## src/rtl/mp_bus_pkg.sv

```systemverilog
// Shared types and defaults for the multiprocessor memory-port arbiter.
package mp_bus_pkg;

    localparam int unsigned NumCoresDefault = 4;
    localparam int unsigned BurstLenDefault = 4;

    typedef enum logic [1:0] {
        OP_RD  = 2'b00,
        OP_WR  = 2'b01,
        OP_BRD = 2'b10,
        OP_BWR = 2'b11
    } op_e;

    typedef enum logic [1:0] {
        StIdle,
        StIssue,
        StDrain
    } state_e;

    function automatic logic op_is_write(input op_e op);
        return op[0];
    endfunction

    function automatic logic op_is_burst(input op_e op);
        return op[1];
    endfunction

endpackage

```

## src/rtl/rr_arbiter.sv

```systemverilog
// Combinational round-robin picker: rotate requests by the pointer, take the
// lowest set bit, rotate the index back.
module rr_arbiter #(
    parameter int unsigned N = 4,
    localparam int unsigned IdxW = (N > 1) ? $clog2(N) : 1
) (
    input  logic [N-1:0]    req_i,
    input  logic [IdxW-1:0] rr_ptr_i,
    output logic [N-1:0]    gnt_o,
    output logic [IdxW-1:0] gnt_idx_o
);

    logic [2*N-1:0]  req_dbl;
    logic [N-1:0]    req_rot;
    logic [IdxW-1:0] pick;
    logic [IdxW:0]   sum;

    always_comb begin
        req_dbl = {req_i, req_i};
        req_rot = req_dbl[rr_ptr_i +: N];
        pick    = '0;
        // Descending scan so the lowest rotated position wins.
        for (int i = N - 1; i >= 0; i--) begin
            if (req_rot[i]) begin
                pick = IdxW'(i);
            end
        end
        sum = {1'b0, pick} + {1'b0, rr_ptr_i};
        if (sum >= (IdxW + 1)'(N)) begin
            sum = sum - (IdxW + 1)'(N);
        end
        gnt_idx_o = sum[IdxW-1:0];
        gnt_o     = (|req_i) ? (N'(1) << gnt_idx_o) : '0;
    end

endmodule

```

## src/rtl/mp_bus_arbiter.sv

```systemverilog
// Round-robin sequencer sharing one memory port among several cores, with
// burst address generation and in-order read-data routing.
module mp_bus_arbiter
    import mp_bus_pkg::*;
#(
    parameter int unsigned NUM_CORES = NumCoresDefault,
    parameter int unsigned ADDR_W    = 16,
    parameter int unsigned DATA_W    = 32,
    parameter int unsigned BURST_LEN = BurstLenDefault,
    localparam int unsigned IdW      = $clog2(NUM_CORES)
) (
    input  logic                      clk,
    input  logic                      reset_n,
    input  logic [NUM_CORES-1:0]      req,
    input  logic [NUM_CORES*2-1:0]    opcode,
    input  logic [NUM_CORES*ADDR_W-1:0] addr,
    input  logic [NUM_CORES*DATA_W-1:0] data_in,
    output logic [NUM_CORES-1:0]      gnt,
    output logic [DATA_W-1:0]         data_out,
    output logic [NUM_CORES-1:0]      rvalid,
    output logic [IdW-1:0]            core_id,
    output logic [2:0]                burst_id,
    output logic                      mem_req,
    output logic                      mem_we,
    output logic [ADDR_W-1:0]         mem_addr,
    output logic [DATA_W-1:0]         mem_wdata,
    input  logic                      mem_ready,
    input  logic                      mem_rvalid,
    input  logic [DATA_W-1:0]         mem_rdata,
    output logic                      protocol_err
);

    localparam int unsigned OutW  = $clog2(BURST_LEN + 1);
    localparam int unsigned BeatW = 4;

    logic [1:0]        op_arr   [NUM_CORES];
    logic [ADDR_W-1:0] addr_arr [NUM_CORES];
    logic [DATA_W-1:0] data_arr [NUM_CORES];

    always_comb begin
        for (int i = 0; i < NUM_CORES; i++) begin
            op_arr[i]   = opcode[2*i +: 2];
            addr_arr[i] = addr[ADDR_W*i +: ADDR_W];
            data_arr[i] = data_in[DATA_W*i +: DATA_W];
        end
    end

    state_e              state_q, state_d;
    logic [IdW-1:0]      owner_q, owner_d;
    logic                is_wr_q, is_wr_d;
    logic [ADDR_W-1:0]   base_q, base_d;
    logic [BeatW-1:0]    beats_q, beats_d;
    logic [BeatW-1:0]    issue_idx_q, issue_idx_d;
    logic [2:0]          ret_idx_q, ret_idx_d;
    logic [OutW-1:0]     outstanding_q, outstanding_d;
    logic [IdW-1:0]      rr_ptr_q, rr_ptr_d;
    logic [DATA_W-1:0]   data_out_q, data_out_d;
    logic [NUM_CORES-1:0] rvalid_q, rvalid_d;
    logic [IdW-1:0]      core_id_q, core_id_d;
    logic [2:0]          burst_id_q, burst_id_d;
    logic                perr_q, perr_d;

    logic [NUM_CORES-1:0] win_onehot;
    logic [IdW-1:0]       win_idx;
    logic                 beat_pend;
    logic                 issue_fire;
    logic                 ret_fire;
    logic                 last_beat;
    logic [IdW-1:0]       rr_next;
    op_e                  win_op;

    rr_arbiter #(
        .N (NUM_CORES)
    ) u_rr_arbiter (
        .req_i     (req),
        .rr_ptr_i  (rr_ptr_q),
        .gnt_o     (win_onehot),
        .gnt_idx_o (win_idx)
    );

    always_comb begin
        state_d       = state_q;
        owner_d       = owner_q;
        is_wr_d       = is_wr_q;
        base_d        = base_q;
        beats_d       = beats_q;
        issue_idx_d   = issue_idx_q;
        ret_idx_d     = ret_idx_q;
        rr_ptr_d      = rr_ptr_q;
        data_out_d    = data_out_q;
        rvalid_d      = '0;
        core_id_d     = core_id_q;
        burst_id_d    = burst_id_q;
        win_op        = op_e'(op_arr[win_idx]);
        beat_pend     = issue_idx_q < beats_q;
        issue_fire    = (state_q == StIssue) && mem_ready && beat_pend;
        ret_fire      = mem_rvalid && (outstanding_q != '0);
        last_beat     = issue_idx_q == beats_q - BeatW'(1);
        rr_next       = (owner_q == IdW'(NUM_CORES - 1)) ? '0 : owner_q + IdW'(1);
        perr_d        = mem_rvalid && (outstanding_q == '0);

        // Issue and return in the same cycle cancel out.
        outstanding_d = outstanding_q;
        if (issue_fire && !is_wr_q) begin
            outstanding_d = outstanding_d + OutW'(1);
        end
        if (ret_fire) begin
            outstanding_d = outstanding_d - OutW'(1);
            data_out_d    = mem_rdata;
            rvalid_d      = NUM_CORES'(1) << owner_q;
            core_id_d     = owner_q;
            burst_id_d    = ret_idx_q;
            ret_idx_d     = ret_idx_q + 3'd1;
        end

        unique case (state_q)
            StIdle: begin
                if (|win_onehot) begin
                    owner_d     = win_idx;
                    is_wr_d     = op_is_write(win_op);
                    base_d      = addr_arr[win_idx];
                    beats_d     = op_is_burst(win_op) ? BeatW'(BURST_LEN) : BeatW'(1);
                    issue_idx_d = '0;
                    ret_idx_d   = '0;
                    state_d     = StIssue;
                end
            end
            StIssue: begin
                if (issue_fire) begin
                    issue_idx_d = issue_idx_q + BeatW'(1);
                    if (last_beat) begin
                        if (is_wr_q || (outstanding_d == '0)) begin
                            state_d  = StIdle;
                            rr_ptr_d = rr_next;
                        end else begin
                            state_d = StDrain;
                        end
                    end
                end
            end
            StDrain: begin
                if (outstanding_d == '0) begin
                    state_d  = StIdle;
                    rr_ptr_d = rr_next;
                end
            end
            default: state_d = StIdle;
        endcase
    end

    always_ff @(posedge clk or negedge reset_n) begin
        if (!reset_n) begin
            state_q       <= StIdle;
            owner_q       <= '0;
            is_wr_q       <= 1'b0;
            base_q        <= '0;
            beats_q       <= '0;
            issue_idx_q   <= '0;
            ret_idx_q     <= '0;
            outstanding_q <= '0;
            rr_ptr_q      <= '0;
            data_out_q    <= '0;
            rvalid_q      <= '0;
            core_id_q     <= '0;
            burst_id_q    <= '0;
            perr_q        <= 1'b0;
        end else begin
            state_q       <= state_d;
            owner_q       <= owner_d;
            is_wr_q       <= is_wr_d;
            base_q        <= base_d;
            beats_q       <= beats_d;
            issue_idx_q   <= issue_idx_d;
            ret_idx_q     <= ret_idx_d;
            outstanding_q <= outstanding_d;
            rr_ptr_q      <= rr_ptr_d;
            data_out_q    <= data_out_d;
            rvalid_q      <= rvalid_d;
            core_id_q     <= core_id_d;
            burst_id_q    <= burst_id_d;
            perr_q        <= perr_d;
        end
    end

    // Request side is gated by state so everything reads zero outside ISSUE.
    always_comb begin
        mem_req      = (state_q == StIssue);
        mem_we       = mem_req && is_wr_q;
        mem_addr     = mem_req ? (base_q + ADDR_W'(issue_idx_q)) : '0;
        mem_wdata    = mem_req ? data_arr[owner_q] : '0;
        gnt          = issue_fire ? (NUM_CORES'(1) << owner_q) : '0;
        data_out     = data_out_q;
        rvalid       = rvalid_q;
        core_id      = core_id_q;
        burst_id     = burst_id_q;
        protocol_err = perr_q;
    end

endmodule

```

## config.mk

```make
export PLATFORM = asap7
export DESIGN_NAME = mp_bus_arbiter
export DESIGN_NICKNAME = d
export VERILOG_FILES = /design/src/rtl/mp_bus_pkg.sv /design/src/rtl/rr_arbiter.sv /design/src/rtl/mp_bus_arbiter.sv
export SDC_FILE = /design/constraint.sdc
export NUM_CORES = 1
export LEC_CHECK = 0
export BUFFER_PORTS_ARGS = -buffer_cell BUFx2_ASAP7_75t_R
export CORE_ASPECT_RATIO = 0.9
export CORE_UTILIZATION = 50
export CORNER = WC
export DETAILED_ROUTE_END_ITERATION = 8
export HOLD_SLACK_MARGIN = 3.0
export PLACE_DENSITY = 0.84
export SETUP_SLACK_MARGIN = 10.0
export SYNTH_ARGS = -nofsm -noshare
export SYNTH_HDL_FRONTEND = slang
export SYNTH_HIERARCHICAL = 1
export SYNTH_MINIMUM_KEEP_SIZE = 0
export SYNTH_SLANG_ARGS = --single-unit
```

## constraint.sdc

```tcl
# times in ps, capacitances in fF
create_clock -name clk -period 746 [get_ports clk]
set_input_delay 149.2 -clock clk [delete_from_list [all_inputs] [get_ports clk]]
set_output_delay 149.2 -clock clk [all_outputs]
set_load 1 [all_outputs]
```

==> metrics, run 1 <==
status finished, violations left; failing checks negative setup slack; DRT Pass-1 Iters 4; FF-to-FF setup slack 119 ps; minimum clock period 747 ps; final hold vios 0; Num CTS Buffers 9; maxcap violations 0; Max rail drop VDD 2.44 mV; CTS Sinks 77; Worst Path Buf+Inv 2; Pwr Density 6670 mW/mm2; gr usage total 11.8%; Skew-Pair Late Insertion Delay 94 ps; DR WL M4 442 um; H-tree Lvls 3; diode count 0; worst min path class input pin to register; slowest library cell on the worst path DFFASRHQNx1; Tcrit/Tclk final 100%; CTS max path bufs 2; Worst Setup EP mem_addr[12]; setup TNS -0.558 ps; Yosys cell types 47; post-synthesis cell count 805; Antenna Violating Nets Remaining 0; Yosys warnings 33; Synth Register Bits 77; routed length per placed instance 1.96 um; crit path max fanout 5; # DRC 0; synthesized area 94.4 um2; I/O Buffers 335; share of cells above drive strength 1 55.1%; CP most frequent cell MAJx2; crit path kind register to output port; crit-path max cell delay 98 ps; GRT overflow 0; hold_buf cts 0; I/O Pins 336; final WL 2.46 mm; Horiz. Die Dim 16.5 um; row cnt 47; WP depth 9; RD Place Congestion 0.615; RSZ-0062 raised after global routing yes; worst r2r src rr_ptr_q[1]; number of global-route vias before repair 7792; number of vias per cell 6.67; die extent in y 15.0 um; die area 248 um2; sequential fraction of the synthesis area 30.9%; CP Launch Type register; final std cells w/o fill 1255; FMAX 1340 MHz; Max Clock Skew 6.44 ps; routed length on M2 786 um; Syn Area/Cell 0.117 um2; M3 wire length 1.03 mm; Core ar. 183 um2; initial DRC count 209; first-pass GRT wire length 3.79 mm; Worst Setup SP issue_idx_q[0]; detailed placement HPWL 1.97 mm; Nets 1398; R2R Path End base_q[9]; worst path required time 597 ps; final setup fails 1; crit end category output port; worst rel slew slack 21.9%; Area Growth Syn to Fin 28.6%; CTS clk-pin slew, worst paths 38 ps; Tightest Pin Transition 250 ps; largest net degree at the start of global routing 67; CP cell instances OR2x2 -> FAx1 -> INVx1 -> MAJx2 -> MAJx2 -> OR5x1 -> OR3x1 -> AND3x2 -> BUFx3; Critical Path AT 597 ps; Root Buffer BUFx4; PnR worst setup slack -0.558 ps; initial core utilization 51.6%; CTS tree built; via count 8366; delay-heaviest family, CP simple AND/OR/NAND/NOR gates; placed insts 1229; Static Leak 1280 nW; Final Max Tran Viols 0; R2R depth 8
synth_stat cells (all sizes together):
cell type / instances / area share (%)
INV: 94 / 4.6
AO221: 13 / 2.0
OA22: 2 / 0.31
FA: 2 / 0.43
AND3: 34 / 3.2
TIEHI: 1 / 0.046
AND4: 4 / 0.45
AOI22: 4 / 0.62
OAI22: 2 / 0.31
OA211: 47 / 5.8
BUF: 95 / 8.2
NOR2: 11 / 1.0
AO21: 134 / 12
AND2: 129 / 12
AO211: 1 / 0.25
NAND3: 2 / 0.34
AO31: 1 / 0.25
OA222: 1 / 0.19
OR4: 7 / 0.77
NAND2: 27 / 2.5
XNOR2: 6 / 1.0
OA21: 15 / 1.6
OR2: 39 / 3.6
OR3: 18 / 1.7
OAI21: 14 / 1.7
AO32: 1 / 0.12
AOI221: 1 / 0.22
MAJ: 5 / 0.70
AND5: 1 / 0.31
XOR2: 5 / 0.85
DFFASRHQN: 77 / 31
OR5: 2 / 0.25
AOI21: 10 / 1.2
routing by layer:
metal	part of all wire, %	vias up	GRT usage, %
M7	0	-	0
M6	0	0	0
M5	8.2	0	6.30
M4	18	192	6.02
M3	42	701	20.3
M2	32	4200	26.1
M1	-	3273	-
through the flow:
step | utilization, % | setup slack, ps | instance area (um2) | power (mW) | hold slack [ps]
finish | 66.4 | -0.558 | 121 | 0.810 | 88.0
global route | 66.4 | -23.9 | 121 | 0.845 | 83.7
CTS | 66.0 | 1.46 | 121 | 0.806 | 84.5
detailed placement | 64.7 | 79.6 | 118 | 0.741 | 91.0
global placement | 64.7 | 84.9 | 118 | 0.736 | 90.9
floorplan | - | 81.2 | 97.7 | 0.649 | 83.3
flip-flops by register name, summed over array words and instances (netlist names):
name and count:
data_out 32, core_id 2, issue_idx_q 4, owner_q 2
rr_ptr_q 2, ret_idx_q 3, rvalid 4, beats_q 2
state_q 2, base_q 16, outstanding_q 3, protocol_err 1
burst_id 3, is_wr_q 1
layout make-up:
type | count | area, um2
fill | 983 | 61.5
tie | 77 | 3.37
timing repair buffer | 359 | 26.6
multi-input combinational | 538 | 53.1
sequential | 77 | 29.2
inverter | 94 | 4.39
clock buffer | 11 | 1.30
tap | 94 | 2.74
clock inverter | 5 | 0.700
power breakdown:
part / internal (mW) / total (mW) / switching [mW]
combinational: 0.300 / 0.557 / 0.256
clock: 0.0282 / 0.0639 / 0.0357
sequential: 0.158 / 0.189 / 0.0308
total: 0.486 / 0.810 / 0.322
worst min-delay path by stage:
stage                from      endpoint  slack [ps]  cells past startpoint
2_1_floorplan   base_q[3]     base_q[3]          83                      1
3_3_place_gp    base_q[3]     base_q[3]          91                      1
3_5_place_dp    base_q[3]     base_q[3]          91                      1
4_1_cts        mem_rvalid  protocol_err          84                      2
5_1_grt        mem_rvalid  protocol_err          84                      2
6_report       mem_rvalid  protocol_err          88                      2
layout by cell type (no fill, tap or decap), types with 3 or more instances in the layout:
cell type    instances
INVx2                3
NOR2x1              11
AO221x1             13
AND3x1              32
AOI21x1             10
BUFx4                9
OA211x2             47
AND2x2             129
AOI22x1              4
MAJx2                5
OR2x2               39
INVx1               87
XOR2x2               5
AND4x1               3
BUFx2              342
DFFASRHQNx1         77
BUFx6f               3
AO21x1             133
XNOR2x2              5
OAI21x1             14
OR3x1               16
NAND2x1             27
TIEHIx1             77
OA21x2              15
BUFx3               14
OR4x1                6
logic make-up (layout without fill, tap and decap cells):
kind of cell / Yosys count / count (layout) / share of synthesized area (%)
adder cells (fa/ha/maj): 7 / 7 / 1.13
buffers and inverters: 189 / 469 / 12.9
AO/OA/AOI/OAI: 246 / 246 / 27.1
XOR/XNOR: 11 / 11 / 1.88
flip-flops: 77 / 77 / 30.9
AND/OR/NAND/NOR: 274 / 274 / 26.1
other: 1 / 77 / 0.0463
what timing repair did:
action | CTS | global route
setup endpoints to repair | 10 | 9
setup buffers | 5 | 5
resized for setup | 2 | 11
pin swaps | 4 | 4
No activity file was read; power rests on OpenSTA's default activity.
==> run 2: changes to the inputs <==
--- a/config.mk
+++ b/config.mk
@@ -7,11 +7,11 @@
 export LEC_CHECK = 0
 export BUFFER_PORTS_ARGS = -buffer_cell BUFx2_ASAP7_75t_R
 export CORE_ASPECT_RATIO = 0.9
-export CORE_UTILIZATION = 50
+export CORE_UTILIZATION = 45
 export CORNER = WC
 export DETAILED_ROUTE_END_ITERATION = 8
 export HOLD_SLACK_MARGIN = 3.0
-export PLACE_DENSITY = 0.84
+export PLACE_DENSITY = 0.8
 export SETUP_SLACK_MARGIN = 10.0
 export SYNTH_ARGS = -nofsm -noshare
 export SYNTH_HDL_FRONTEND = slang
==> constraint.sdc (replaced) <==
# times in ps, capacitances in fF
create_clock -name clk -period 635 [get_ports clk]
set_input_delay 127 -clock clk [delete_from_list [all_inputs] [get_ports clk]]
set_output_delay 127 -clock clk [all_outputs]
set_load 1 [all_outputs]
==> run 2 against run 1 <==
The run still ends with negative setup slack unresolved. Die area is 9.7% higher. Via count is 2.1% higher. Global-route usage is 1.2 points lower. Clock power is 15% higher. Wire length is 2.4% higher. Final area is 3.2% higher. Critical path type unchanged. Power is 23% higher. Core utilization is 5.4 points lower. Highest routed layer unchanged. Clock skew is 0.63 ps higher. Register-to-register slack worse by 55 ps.
==> metrics, run 2 (synthesis gave the netlist of run 1 again) <==
status finished, violations left; failing checks negative setup slack; R2R depth 10 (+2); crit end category output port; gr usage total 10.6% (-1.2 points); initial core utilization 45.9% (-5.7 points); hold_buf cts 0 (unchanged); Pwr Density 7960 mW/mm2 (+19%); detailed placement HPWL 1.95 mm (-0.73%); pre-CTS setup slack -6.42 ps (-86.0 ps); commonest non-fill, non-tap cell in the layout BUFx2; H-tree Lvls 3 (unchanged); WP depth 9 (unchanged); Final Util 61.0% (-5.4 points); FMAX 1400 MHz; GRT overflow 0 (unchanged); worst min path class input pin to register; maxcap violations 0 (unchanged); Static Leak 1380 nW (+7.1%); Horiz. Die Dim 17.3 um (+4.8%); Antenna Violating Nets Remaining 0 (unchanged); R2R Path End base_q[11]; Num CTS Buffers 9 (unchanged); M3 wire length 1.08 mm (+4.8%); Worst Hold Path EP protocol_err; I/O Buffers 335 (unchanged); hold_sp mem_rvalid; Core ar. 206 um2 (+12%); RSZ-0062 raised after global routing yes; # DRC 0 (unchanged); Critical Path AT 588 ps (-9 ps); crit-path max cell delay 98 ps (about the same); RD Place Congestion 0.582 (-5.3%); slowest library cell on the worst path DFFASRHQNx1; via count 8540 (+2.1%); final setup fails 14 (+13); CTS tree built; CTS Sinks 77 (unchanged); final WL 2.52 mm (+2.4%); FF-to-FF setup slack 65 ps (-55 ps); die area 272 um2 (+9.7%); diode count 0 (unchanged); routed length per placed instance 1.97 um (+0.28%); crit path max fanout 5 (unchanged); Tcrit/Tclk final 113%; WHS Path Cells 2 (unchanged); CTS clk-pin slew, worst paths 36 ps (-2 ps); I/O Pins 336 (unchanged); CTS max path bufs 2 (unchanged); Skew-Pair Late Insertion Delay 94 ps (about the same); Final Max Tran Viols 0 (unchanged); Area Growth Syn to Fin 32.8%; Max Clock Skew 7.08 ps (+0.632 ps); CP cell instances OR2x2 -> FAx1 -> INVx1 -> MAJx2 -> MAJx2 -> OR5x1 -> OR3x1 -> AND3x2 -> BUFx3; crit path kind register to output port; PnR worst setup slack -80.2 ps (-79.6 ps); final hold vios 0 (unchanged); Tot Pwr 998 uW (+23%); number of global-route vias before repair 7624 (-2.2%); largest net degree at the start of global routing 72 (+7.5%); die extent in y 15.7 um (+4.7%); number of vias per cell 6.67 (about the same); DR WL M4 341 um (-23%); max FFs per register 32 (unchanged); initial DRC count 144 (-31%); routed length on M2 907 um (+15%); DRT Pass-1 Iters 4 (unchanged); delay-heaviest family, CP simple AND/OR/NAND/NOR gates; share of cells above drive strength 1 55.9% (+0.76 points); CP most frequent cell MAJx2; setup TNS -702 ps (-701 ps); worst path required time 508 ps (-89 ps); worst r2r src rr_ptr_q[1]; Worst Path Buf+Inv 2 (unchanged); Root Buffer BUFx4; Tightest Pin Transition 249 ps (-1.37 ps); Nets 1418 (+1.4%); row cnt 50 (+6.4%); CP Launch Type register; commonest cells after routing, fill and taps aside BUFx2 (328), AO21x1 (133), AND2x2 (115); Hold Slack 68.6 ps (-19.4 ps); minimum clock period 715 ps; first-pass GRT wire length 3.80 mm (+0.29%); Max rail drop VDD 2.71 mV (+11%); worst rel slew slack 22.3% (+0.43 points)
## run 2: cell types whose count changed in the layout (fill, tap and decap cells not counted), sizes merged
cell,previous run,this run
BUF,370,391
CKINVDC,1,0
## run 2: repair_timing
action	CTS	global route
cloned	0	7
resized for setup	14	69
pin swaps	10	31
setup buffers	4	10
setup endpoints to repair	49	38
## run 2: area by class of cell
class	count	area, um2
Clock buffer	12	1.40
Clock inverter	4	0.350
Fill cell	1117	80.2
Inverter	94	4.37
Multi-Input combinational cell	538	54.0
Sequential cell	77	29.2
Tap cell	100	2.92
Tie cell	77	3.37
Timing Repair Buffer	379	29.8
## run 2: worst max path at each step
stage,slack (ps),to,start
after floorplan,0.5,mem_addr[8],issue_idx_q[0]
after global placement,-3,mem_addr[12],issue_idx_q[0]
after detailed placement,-6,mem_addr[12],base_q[0]
after CTS,-79,mem_addr[12],base_q[0]
after global routing,-104,mem_addr[12],base_q[0]
final,-80,mem_addr[12],base_q[0]
## run 2: per-layer routing
metal  share of wire, %  track usage, %  up-vias
M7                    0               0        -
M6                    0               0        0
M5                  7.5            4.99        0
M4                   14            4.06      186
M3                   43            18.8      677
M2                   36            24.7     4364
M1                    -               -     3313
## run 2: report_power, final
group / total [mW] / switching [mW] / internal [mW]
sequential: 0.220 / 0.0344 / 0.185
combinational: 0.705 / 0.313 / 0.391
clock: 0.0734 / 0.0395 / 0.0339
## run 2: stage by stage
| stage | std cells | instance area [um2] |
|---|---|---|
| 6_report | 1281 | 125 |
| 3_5_place_dp | 1244 | 119 |
| 4_1_cts | 1264 | 122 |
| 2_1_floorplan | 881 | 97.7 |
| 3_3_place_gp | 1244 | 119 |
| 5_1_grt | 1281 | 125 |
==> run 3: changes to the inputs <==
--- a/config.mk
+++ b/config.mk
@@ -11,7 +11,7 @@
 export CORNER = WC
 export DETAILED_ROUTE_END_ITERATION = 8
 export HOLD_SLACK_MARGIN = 3.0
-export PLACE_DENSITY = 0.8
+export PLACE_DENSITY = 0.89
 export SETUP_SLACK_MARGIN = 10.0
 export SYNTH_ARGS = -nofsm -noshare
 export SYNTH_HDL_FRONTEND = slang
==> run 3 against run 2 <==
The run still ends with negative setup slack unresolved. Combinational power is 5.7% lower. Sequential cell count stayed put. Die area stayed put. Wire length is 0.52% higher. Final area is 2.8% lower. Sequential share of layout area is 0.67 points higher. First-iteration DRC count is 68% higher. Clock-buffer cell count is 2 lower. Critical path depth stayed put. Register-to-register slack worse by 21 ps. Cell count is 1.1% lower.
==> metrics, run 3 (synthesis gave the netlist of run 1 again) <==
final WL 2.53 mm (+0.52%); worst path required time 508 ps (about the same); R2R depth 8 (-2); Max Clock Skew 6.77 ps (-0.301 ps); RD Place Congestion 0.593 (+1.8%); setup TNS -706 ps (-4.70 ps); crit-path max cell delay 99 ps (about the same); worst min path class input pin to async pin; Final Max Tran Viols 0 (unchanged); row cnt 50 (unchanged); number of global-route vias before repair 8077 (+5.9%); CP most frequent cell MAJx2; final setup fails 13 (-1); I/O Pins 336 (unchanged); Pwr Density 7820 mW/mm2 (-1.8%); I/O Buffers 335 (unchanged); commonest cells after routing, fill and taps aside BUFx2 (344), AO21x1 (133), AND2x2 (128); CTS Sinks 77 (unchanged); crit path max fanout 5 (unchanged); initial core utilization 45.9% (unchanged); placed insts 1243 (-0.080%); die area 272 um2 (unchanged); number of vias per cell 6.70 (+0.48%); slowest library cell on the worst path DFFASRHQNx1; CP Launch Type register; final hold vios 0 (unchanged); pre-CTS setup slack 18.9 ps (+25.3 ps); Tcrit/Tclk final 113% (-0.12 points); Critical Path AT 587 ps (about the same); GRT overflow 0 (unchanged); hold_buf cts 0 (unchanged); CTS tree built; RSZ-0062 raised after global routing yes; status finished, violations left; Skew-Pair Late Insertion Delay 94 ps (about the same); CTS clk-pin slew, worst paths 36 ps (about the same); Tightest Pin Transition 245 ps (-3.73 ps); gr usage total 11.1% (+0.48 points); Core ar. 206 um2 (unchanged); DRT Pass-1 Iters 4 (unchanged); initial DRC count 242 (+68%); H-tree Lvls 3 (unchanged); detailed placement HPWL 2.03 mm (+3.8%); Antenna Violating Nets Remaining 0 (unchanged); routed length per placed instance 2.00 um (+1.6%); max FFs per register 32 (unchanged); final std cells w/o fill 1267 (-1.1%); commonest non-fill, non-tap cell in the layout BUFx2; routed length on M2 805 um (-11%); Num CTS Buffers 9 (unchanged); crit end category output port; largest net degree at the start of global routing 49 (-32%); share of cells above drive strength 1 55.4% (-0.53 points); diode count 0 (unchanged); PnR worst setup slack -79.4 ps (+0.773 ps); Horiz. Die Dim 17.3 um (unchanged); via count 8487 (-0.62%); Nets 1405 (-0.92%); worst rel slew slack 23.5% (+1.2 points); first-pass GRT wire length 3.96 mm (+4.2%); minimum clock period 714 ps (-0.773 ps); die extent in y 15.7 um (unchanged); Area Growth Syn to Fin 29.1%; FMAX 1400 MHz (+0.11%); M3 wire length 1.15 mm (+6.0%); DR WL M4 398 um (+17%); crit path kind register to output port; Root Buffer BUFx4; failing checks negative setup slack; maxcap violations 0 (unchanged); # DRC 0 (unchanged); CTS max path bufs 2 (unchanged); Static Leak 1290 nW (-6.4%); Max rail drop VDD 2.49 mV (-8.0%); CP cell instances OR2x2 -> FAx1 -> INVx1 -> MAJx2 -> MAJx2 -> OR5x1 -> OR3x1 -> AND3x2 -> BUFx3
[run 3: worst max-delay path, delay by kind of cell, from the launching register on]
family | cells | cell delay, ps
simple gates | 4 | 211
fa+ha+maj | 3 | 135
flops | 1 | 99
buf+inv | 2 | 49
[run 3: worst paths after layout]
check / startpoint / to / slack, ps
worst max-delay path: base_q[0] / mem_addr[12] / -79
max in group asynchronous: reset_n / base_q[7] / 410
min in group clk: mem_rvalid / protocol_err / 67
worst min-delay path: reset_n / data_out[20] / 66
worst min register to register: base_q[3] / base_q[3] / 89
worst max register to register: rr_ptr_q[0] / base_q[14] / 43
[run 3: stage by stage]
step	hold slack, ps	util [%]	cell area (um2)	total power, mW
final	65.5	59.3	122	0.953
after global routing	62.3	59.3	122	0.994
after CTS	64.8	59.2	122	0.955
after detailed placement	88.9	58.0	119	0.878
after global placement	87.6	58.0	119	0.869
after floorplan	83.3	-	97.7	0.763
[run 3: repair_timing]
item | 4_1_cts | 5_1_grt
pin swaps | 10 | 6
setup endpoints to repair | 49 | 18
setup buffers | 5 | 2
cloned | 2 | 0
gates resized for setup | 14 | 0
[run 3: routing by layer]
| metal | global-route usage, % | share of wire (%) | vias up |
|---|---|---|---|
| M7 | 0 | 0 | - |
| M6 | 0 | 0 | 0 |
| M5 | 4.57 | 7.1 | 2 |
| M4 | 4.73 | 16 | 187 |
| M3 | 21.5 | 45 | 720 |
| M2 | 23.7 | 32 | 4291 |
| M1 | - | - | 3287 |
[run 3: report_power, final]
| part | total [mW] | internal, mW | switching, mW |
|---|---|---|---|
| clock network | 0.0673 | 0.0273 | 0.0400 |
| logic | 0.665 | 0.359 | 0.306 |
| registers | 0.221 | 0.185 | 0.0351 |
| total | 0.953 | 0.571 | 0.381 |
[run 3: cell type report]
type / count / area, um2
fill: 1089 / 83.7
multi-input combinational: 538 / 53.1
sequential: 77 / 29.2
timing repair buffer: 366 / 27.4
inverter: 94 / 4.39
tie: 77 / 3.37
tap: 100 / 2.92
clock buffer: 10 / 1.09
clock inverter: 5 / 0.437
